[src/rtl/alu_arbiter.sv]
// Two-port valid/ready arbiter sharing one combinational ALU, with a registered
// per-port response slot. Define ALU_ARB_RR_EN for round-robin; default is fixed priority.
package alu_arbiter_pkg;

  typedef enum logic [3:0] {
    OP_AND = 4'b0000,
    OP_OR  = 4'b0001,
    OP_ADD = 4'b0010,
    OP_XOR = 4'b0011,
    OP_SUB = 4'b0100,
    OP_NOT = 4'b0101,
    OP_SLL = 4'b0110,
    OP_SRL = 4'b0111,
    OP_SRA = 4'b1000
  } alu_op_e;

  function automatic logic op_legal(input logic [3:0] op);
    return op <= 4'(OP_SRA);
  endfunction

endpackage

module alu_arbiter
  import alu_arbiter_pkg::*;
#(
  parameter int XLEN = 32
) (
  input  logic            clk,
  input  logic            rst_n,

  input  logic            p0_req_valid,
  output logic            p0_req_ready,
  input  logic [3:0]      p0_req_op,
  input  logic [XLEN-1:0] p0_req_a,
  input  logic [XLEN-1:0] p0_req_b,
  output logic            p0_rsp_valid,
  input  logic            p0_rsp_ready,
  output logic [XLEN-1:0] p0_rsp_result,
  output logic            p0_rsp_zero,
  output logic            p0_rsp_err,

  input  logic            p1_req_valid,
  output logic            p1_req_ready,
  input  logic [3:0]      p1_req_op,
  input  logic [XLEN-1:0] p1_req_a,
  input  logic [XLEN-1:0] p1_req_b,
  output logic            p1_rsp_valid,
  input  logic            p1_rsp_ready,
  output logic [XLEN-1:0] p1_rsp_result,
  output logic            p1_rsp_zero,
  output logic            p1_rsp_err,

  output logic [3:0]      alu_op,
  output logic [XLEN-1:0] alu_a,
  output logic [XLEN-1:0] alu_b,
  input  logic [XLEN-1:0] alu_result,
  input  logic            alu_zero
);

  typedef struct packed {
    logic            valid;
    logic [XLEN-1:0] result;
    logic            zero;
    logic            err;
  } slot_t;

  logic [1:0]      req_valid;
  logic [1:0]      rsp_ready;
  logic [3:0]      req_op [2];
  logic [XLEN-1:0] req_a  [2];
  logic [XLEN-1:0] req_b  [2];

  logic [1:0]      eligible;
  logic [1:0]      grant;

  slot_t           slot_q [2];
  slot_t           slot_d [2];
  logic            last_q;
  logic            last_d;

  assign req_valid = {p1_req_valid, p0_req_valid};
  assign rsp_ready = {p1_rsp_ready, p0_rsp_ready};
  assign req_op[0] = p0_req_op;
  assign req_op[1] = p1_req_op;
  assign req_a[0]  = p0_req_a;
  assign req_a[1]  = p1_req_a;
  assign req_b[0]  = p0_req_b;
  assign req_b[1]  = p1_req_b;

  // A full slot that drains on this edge can accept a new result on the same edge.
  always_comb begin
    for (int i = 0; i < 2; i++) begin
      eligible[i] = req_valid[i] && !(slot_q[i].valid && !rsp_ready[i]);
    end
  end

  // NOTE: every output of a combinational block gets a default first, so no path
  // leaves it unassigned and no latch is inferred.
  always_comb begin
    grant = 2'b00;
    // Ready must read 0 while reset is held, even with requests valid.
    if (rst_n) begin
`ifdef ALU_ARB_RR_EN
      if (&eligible) begin
        grant = last_q ? 2'b01 : 2'b10;
      end else begin
        grant = eligible;
      end
`else
      if (eligible[0]) begin
        grant = 2'b01;
      end else if (eligible[1]) begin
        grant = 2'b10;
      end
`endif
    end
  end

  always_comb begin
    alu_op = 4'(OP_AND);
    alu_a  = '0;
    alu_b  = '0;
    if (grant[0]) begin
      alu_op = req_op[0];
      alu_a  = req_a[0];
      alu_b  = req_b[0];
    end else if (grant[1]) begin
      alu_op = req_op[1];
      alu_a  = req_a[1];
      alu_b  = req_b[1];
    end
  end

  always_comb begin
    for (int i = 0; i < 2; i++) begin
      slot_d[i] = slot_q[i];
      if (slot_q[i].valid && rsp_ready[i]) begin
        slot_d[i].valid = 1'b0;
      end
      if (grant[i]) begin
        slot_d[i].valid = 1'b1;
        if (op_legal(req_op[i])) begin
          slot_d[i].result = alu_result;
          slot_d[i].zero   = alu_zero;
          slot_d[i].err    = 1'b0;
        end else begin
          slot_d[i].result = '0;
          slot_d[i].zero   = 1'b1;
          slot_d[i].err    = 1'b1;
        end
      end
    end
  end

  // Tracks the most recent grant; only the round-robin build consults it.
  always_comb begin
    last_d = last_q;
    if (grant[1]) begin
      last_d = 1'b1;
    end else if (grant[0]) begin
      last_d = 1'b0;
    end
  end

  // NOTE: state flops use non-blocking assignments so every flop samples the
  // pre-edge values regardless of statement order.
  always_ff @(posedge clk or negedge rst_n) begin
    if (!rst_n) begin
      for (int i = 0; i < 2; i++) begin
        slot_q[i] <= '0;
      end
      last_q <= 1'b1;
    end else begin
      for (int i = 0; i < 2; i++) begin
        slot_q[i] <= slot_d[i];
      end
      last_q <= last_d;
    end
  end

  assign p0_req_ready  = grant[0];
  assign p1_req_ready  = grant[1];

  assign p0_rsp_valid  = slot_q[0].valid;
  assign p0_rsp_result = slot_q[0].result;
  assign p0_rsp_zero   = slot_q[0].zero;
  assign p0_rsp_err    = slot_q[0].err;

  assign p1_rsp_valid  = slot_q[1].valid;
  assign p1_rsp_result = slot_q[1].result;
  assign p1_rsp_zero   = slot_q[1].zero;
  assign p1_rsp_err    = slot_q[1].err;

endmodule

[config.mk]
export PLATFORM = asap7
export DESIGN_NAME = alu_arbiter
export DESIGN_NICKNAME = d
export VERILOG_FILES = /design/src/rtl/alu_arbiter.sv
export SDC_FILE = /design/constraint.sdc
export NUM_CORES = 1
export LEC_CHECK = 0
export CAP_MARGIN = 40
export CORE_ASPECT_RATIO = 1.1
export CORE_MARGIN = 1
export CORE_UTILIZATION = 65
export CORNER = WC
export CTS_CLUSTER_DIAMETER = 15
export DETAILED_ROUTE_END_ITERATION = 7
export DONT_BUFFER_PORTS = 1
export GPL_TIMING_DRIVEN = 0
export PLACE_DENSITY_LB_ADDON = 0.1
export SYNTH_ARGS = -nofsm -noshare
export SYNTH_HDL_FRONTEND = slang
export SYNTH_SLANG_ARGS = --single-unit
[constraint.sdc]
# times in ps, capacitances in fF
create_clock -name clk -period 1350 [get_ports clk]
set_clock_uncertainty 10 [all_clocks]
set_input_delay 202.5 -clock clk [delete_from_list [all_inputs] [get_ports clk]]
set_output_delay 202.5 -clock clk [all_outputs]
set_load 1 [all_outputs]
[After elaboration in Yosys (flattened, before gate mapping)]
Index checks and enable logic that the tools add are counted.
Word-level totals
  register bits: 70
Cells by class
  $lt $le $gt $ge: 2
  reduce and logical (&&, ||, !) cells: 12
  mux-type cells: 15
Operator list (number)
  32-bit 2-to-1 mux: 4
  35-bit 2-to-1 mux: 2
  34-bit 2-to-1 mux: 2
  4-bit <= comparator (second input constant): 2
  4-bit 2-to-1 mux: 2
  1-bit logical AND: 6
  2-bit 2-to-1 mux: 3
  1-bit logical NOT: 4
  2-bit nonzero test: 2
  1-bit 2-to-1 mux: 2

[Longest topological paths before layout]
Gate-level depths: netlist of run 1.
  depth after elaboration: 9
  depth in mapped cells: 8
  mapped depth without buffers: 5

[Worst setup path after synthesis of run 1]
Ideal clock, no wire load.
  kind: input-to-output
  from: input port rst_n
  to: output port alu_b[10]
  setup slack: 654.7 ps
  cell stages on the path: 8
  arrival time: 482.8 ps
  path through: OA211x2 > BUFx6f > NAND2x2 > INVx3 > BUFx6f > BUFx6f > AO32x1 > BUFx3
Between the ends
  word-level cells in the longest chain between the ends: 3
Ends and longest elaborated chain
  from (decl): line 29  | input logic rst_n,
  2-bit 2-to-1 mux: line 102  | if (rst_n) begin
  named net p1_req_ready: line 43  | output logic p1_req_ready,
  32-bit 2-to-1 mux: line 127  | end else if (grant[1]) begin
  32-bit 2-to-1 mux: line 123  | if (grant[0]) begin
  to (decl): line 55  | output logic [XLEN-1:0] alu_b,
The timed path passes the listed nets, and every way through them passes these cells.

[Final worst setup path of run 1]
Ends and elaborated chain as after synthesis.

==> qor.yml, run 1 <==
outcome: "finished clean"
clock-sinks: 70
drt_iter0_drc: 222
core_area_sq_um: 97.0
cts_resized: 0
die-area_sq_um: 143
fillers: 503
fin_util: 0.738
p_per_area_nw_per_um2: 1750
criticalPathCategory: "input pin to output port"
hold_slack_ps: 51.4
numCtsBuffers: 9
r2r_end: "p0_rsp_result[14]"
die_width_microns: 11.5
grt_setup_unrepaired: "false"
clock_path_buffers: 2
crit_arrival_ps: 556
clock_latency_ps: 100
final_cell_mix: "108 x BUFx2, 103 x INVx1, 70 x DFFASRHQNx1, 70 x TIEHIx1, 68 x AO32x1"
worst-path-max-fanout: 77
htree_levels: 3
hold_path_class: "input pin to asynchronous set/reset pin"
multi_input_area_sq_um: 25.0
critPathLaunchType: "input pin"
drc_errors: 0
worstPathRequired_ps: 1138
first_global_vias: 4842
grt_max_degree: 78
grt_overflow_total: 0
via_per_inst: 7.89
max-cap-violations: 0
pwr-share-seq: 0.473
r2r_cells: 6
synth.distinct_cells: 22
crit_chain: "OA211x2, BUFx6f, NAND2x2, INVx3, BUFx6f, BUFx6f, AO32x1, BUFx3"
holdBufCountCts: 0
antennaDiodeCount: 0
cts_setup_buffers: 0
ff2ff_setup_slack_ps: 875
p_sw_frac: 0.344
final_max_slew_viol_count: 0
netlist_instances: 503
period_needed_ps: 769
drive_above_1_share: 0.289
drt-wirelength-per-cell_microns: 2.64
avgSynthCellArea_sq_um: 0.129
crit_top_cell: "BUFx6f"
fp.dieH_microns: 12.5
path_clk_slew_ps: 53
fin_setup_tns_ps: 0
p_leak_uw: 0.688
worst_path_max_delay_cell: "OA211x2"
cpPeakStageDelay_ps: 77
row_count: 38
antenna_left: 0
yosys_warnings: 1
final_common_cell: "BUFx2"
tightest_slew_ps: 107
relSlewSlack: 0.665
area_growth_pct: 10.7
pre_cts_slack_ps: 612
portBuffers: 0
totalPowerFinal_uw: 125
dp_hpwl_microns: 1450
switchingPower_uw: 43.1
hold_violations: 0
regArea_sq_um: 26.5
firstDrtPassIters: 4
root_buffer: "BUFx2"
combPwrFrac: 0.270
ys_seq_area_frac: 0.410
grt_usage: 0.144
drt-total-wl_microns: 1750
setup_slack_ps: 581
initial_core_util: 0.667
grt_pass1_wl_microns: 2570
dr_total_vias: 5238
fin_crit_sh: 0.569
fmax_ghz: 1.30
clkPwrFrac: 0.256
peakVddDrop_uv: 752
r2r-start: "p0_rsp_valid"
place_congestion: 0.662
synth-seq-cells: 70
cts_tree: "done"
ios: 315
crit_path_end_kind: "output port"
syn_area_sq_um: 64.6
nNetsFinal: 758
finalSetupViolCount: 0
intPower_uw: 81.5
==> cell usage after synthesis <==
master       count  area share
OR2x2            2      0.0027
AOI21x1         32       0.058
OA31x2           1      0.0034
BUFx3           10       0.014
AO21x1           4      0.0054
BUFx2           99        0.11
NAND2x1         33       0.045
OA211x2         33       0.060
OA21x2           3      0.0047
NAND2x2          1      0.0023
OAI21x1          3      0.0054
TIEHIx1          1     0.00068
DFFASRHQNx1     70        0.41
BUFx6f           3      0.0068
AO32x1          68        0.12
AND3x1           1      0.0014
NOR2x1           1      0.0014
OAI22x1         32       0.072
INVx3            1      0.0011
OR3x1            1      0.0014
INVx1          103       0.070
AND2x2           1      0.0014
==> registers in the layout (all words and copies together) (netlist names) <==
signal,count
p1_rsp_zero,1
p1_rsp_valid,1
p0_rsp_result,32
p0_rsp_valid,1
p1_rsp_err,1
p1_rsp_result,32
p0_rsp_err,1
p0_rsp_zero,1
==> per-layer routing <==
metal / vias up / routed length, microns / global-route usage
M6: 0 / 0 / 0
M2: 2538 / 430 / 0.261
M3: 730 / 709 / 0.246
M7: - / 0 / 0
M5: 0 / 213 / 0.0993
M4: 205 / 398 / 0.119
M1: 1765 / - / -
==> area by class of cell <==
class	instances	area share
inverters	104	0.0640
multi-input cells	216	0.349
well taps	76	0.0310
flip-flops and latches	70	0.371
tie cells	70	0.0428
plain buffers	112	0.119
clock buffers	13	0.0198
clock inverters	3	0.00387
==> power by group through the flow <==
stage	logic [uW]	clock network, uW	registers [uW]
after floorplan	29.9	0	59.4
after global placement	33.5	0	60.4
after detailed placement	34.0	0	60.6
after CTS	34.1	32.4	59.3
after global routing	36.0	33.8	60.0
final	33.9	32.1	59.3
==> critical path: cells and delay by family <==
family          cells  cell delay, ps
compound gates      2             125
buf+inv             5             165
simple gates        1              40
==> worst max-delay path by stage <==
stage                 start   endpoint
6_report              rst_n  alu_b[10]
5_1_grt        p1_rsp_valid   alu_b[6]
4_1_cts        p1_rsp_valid   alu_b[6]
3_5_place_dp          rst_n   alu_b[6]
3_3_place_gp          rst_n  alu_b[13]
2_1_floorplan         rst_n  alu_b[10]
==> per-stage QoR <==
stage	std cells	area [sq um]
global route	664	71.6
global placement	648	69.9
detailed placement	648	69.9
CTS	664	71.6
finish	664	71.6
floorplan	572	67.7
==> cell families after synthesis <==
| kind of cell | share of synthesized area |
|---|---|
| AND/OR/NAND/NOR | 0.0550 |
| buffers and inverters | 0.203 |
| AO/OA/AOI/OAI | 0.331 |
| flip-flops | 0.410 |
| other | 0.000677 |
Note: power is estimated with default switching activity, not from simulation.
==> run 2, diff against run 1 <==
--- a/config.mk
+++ b/config.mk
@@ -8,7 +8,7 @@
 export CAP_MARGIN = 40
 export CORE_ASPECT_RATIO = 1.1
 export CORE_MARGIN = 1
-export CORE_UTILIZATION = 65
+export CORE_UTILIZATION = 57
 export CORNER = WC
 export CTS_CLUSTER_DIAMETER = 15
 export DETAILED_ROUTE_END_ITERATION = 7
==> constraint.sdc (replaced) <==
# times in ps, capacitances in fF
create_clock -name clk -period 640 [get_ports clk]
set_clock_uncertainty 10 [all_clocks]
set_input_delay 96 -clock clk [delete_from_list [all_inputs] [get_ports clk]]
set_output_delay 96 -clock clk [all_outputs]
set_load 1 [all_outputs]
==> run 2 against run 1 <==
  * Flip-flop and latch count did not move
  * Global-route usage fell by 0.96 points
  * Via count rose by 3.1%
  * Routed wire length rose by 5.0%
  * Total power rose by 130%
  * Clock power rose to 2.6 times the previous value
  * Non-clock buffer count rose by 38
  * Clock-buffer cell count rose by 1
  * Register-to-register slack got worse by 700 ps
  * Sequential share of layout area fell by 1.7 points
  * Utilization fell by 6.7 points
  * Critical endpoint unchanged
==> qor.yml, run 2 (synthesized netlist as in run 1, its figures left out) <==
outcome: "finished clean"
area_growth_pct: 16.1
initial_core_util: 0.578  # -0.0884
max-cap-violations: 0  # unchanged
r2r_cells: 6  # unchanged
cp.depth: 8  # unchanged
critPathLaunchType: "register"
grt_usage: 0.134  # -0.00959
crit_path_end_kind: "output port"
fmax_ghz: 1.62
worstPathRequired_ps: 534  # -603 ps
cts_tree: "done"
via_per_inst: 7.62  # -3.3%
regArea_sq_um: 26.5  # unchanged
ios: 315  # unchanged
worst_path_max_delay_cell: "DFFASRHQNx1"
period_needed_ps: 618
p_per_area_nw_per_um2: 3800  # +120%
drt-wirelength-per-cell_microns: 2.60  # -1.6%
first_global_vias: 5080  # +4.9%
multi_input_area_sq_um: 25.0  # unchanged
grt_overflow_total: 0  # unchanged
grt_max_degree: 71  # -9.0%
path_clk_slew_ps: 36  # -17 ps
drive_above_1_share: 0.332  # +0.0432
fp.dieH_microns: 13.2  # +5.7%
drt_iter0_drc: 171  # -23%
nNetsFinal: 796  # +5.0%
drc_errors: 0  # unchanged
totalPowerFinal_uw: 285  # +130%
finalSetupViolCount: 0  # unchanged
dpl.cell_count: 654  # +0.93%
critPathTopFamily: "buffers and inverters"
cpPeakStageDelay_ps: 99  # +22 ps
clock_latency_ps: 91  # -9 ps
die-area_sq_um: 160  # +12%
die_width_microns: 12.2  # +5.6%
final_cell_area_sq_um: 75.1  # +4.9%
fin_setup_tns_ps: 0  # unchanged
grt_pass1_wl_microns: 2730  # +6.3%
root_buffer: "BUFx4"
hold_violations: 0  # unchanged
fillers: 596  # +18%
crit_top_cell: "BUFx6f"
pre_cts_slack_ps: 114  # -498 ps
relSlewSlack: 0.524  # -0.142
wl_m2_microns: 493  # +15%
final_cell_mix: "136 x BUFx2, 103 x INVx1, 70 x DFFASRHQNx1, 70 x TIEHIx1, 68 x AO32x1"
final_common_cell: "BUFx2"
place_congestion: 0.625  # -5.6%
hold_path_class: "input pin to asynchronous set/reset pin"
routed-wl-m4_microns: 357  # -10%
row_count: 41  # +7.9%
firstDrtPassIters: 4  # unchanged
grt_setup_unrepaired: "false"
path_buf_inv: 5  # unchanged
criticalPathCategory: "register to output port"
tightest_slew_ps: 152  # +45.4 ps
worst-path-max-fanout: 10  # -87%
crit_arrival_ps: 512  # -44 ps
peakVddDrop_uv: 2270  # +200%
p_leak_uw: 0.738  # +7.2%
crit_chain: "OA211x2, BUFx6f, NAND2x2, INVx3, BUFx6f, BUFx6f, AO32x1, BUFx3"
antenna_left: 0  # unchanged
dr_total_vias: 5398  # +3.1%
final_cells: 708  # +6.6%
numCtsBuffers: 9  # unchanged
portBuffers: 0  # unchanged
placed_area_sq_um: 70.1  # +0.25%
dp_hpwl_microns: 1450  # +0.35%
htree_levels: 3  # unchanged
final_max_slew_viol_count: 0  # unchanged
m3WireLength_microns: 818  # +15%
setup_slack_ps: 22.1  # -559 ps
drt-total-wl_microns: 1840  # +5.0%
core_area_sq_um: 112  # +15%
clock_path_buffers: 2  # unchanged
clock-sinks: 70  # unchanged
antennaDiodeCount: 0  # unchanged
fin_crit_sh: 0.965
-- run 2: cell count changes in the layout (fill, tap and decap cells not counted), sizes merged --
cell | before | now
BUF | 125 | 164
INV | 107 | 106
-- run 2: metal layers --
layer / global-route usage / up-vias
M1: - / 1841
M6: 0 / 2
M5: 0.0725 / 2
M3: 0.247 / 664
M2: 0.252 / 2699
M4: 0.0996 / 190
M7: 0 / -
-- run 2: final timing paths --
check | start | endpoint | slack [ps]
max | p1_rsp_valid | alu_b[10] | 22
min | rst_n | p0_rsp_result[27] | 1
max reg2reg | p0_rsp_valid | p0_rsp_result[17] | 171
min reg2reg | p0_rsp_result[7] | p0_rsp_result[7] | 71
max in group asynchronous | rst_n | p1_rsp_result[2] | 561
min in group clk | alu_result[27] | p1_rsp_result[27] | 20
-- run 2: report_power, final --
| part | total (uW) | internal [uW] | switching (uW) | leakage, uW |
|---|---|---|---|---|
| clock | 82.9 | 46.7 | 36.2 | 0.0393 |
| sequential | 125 | 110 | 14.6 | 0.167 |
| combinational | 77.3 | 33.1 | 43.7 | 0.532 |
| total | 285 | 190 | 94.5 | 0.738 |
-- run 2: layout make-up --
type | instances | area share
flip-flops and latches | 70 | 0.354
multi-input cells | 216 | 0.333
repair buffers | 38 | 0.0383
inverters | 104 | 0.0610
plain buffers | 112 | 0.114
well taps | 82 | 0.0319
clock buffers | 14 | 0.0258
clock inverters | 2 | 0.00253
tie cells | 70 | 0.0408
-- run 2: through the flow --
step / hold slack (ps) / utilization
after detailed placement: 59.3 / 0.627
after CTS: 1.00 / 0.670
after global placement: 59.5 / 0.627
after floorplan: 57.8 / -
final: 1.29 / 0.671
after global routing: 0.175 / 0.671
-- run 2: timing repair --
item,in CTS,in global routing
hold buffers,36,1
endpoints found under the setup margin,0,9
endpoints found under the hold margin,104,1
setup buffers,0,1
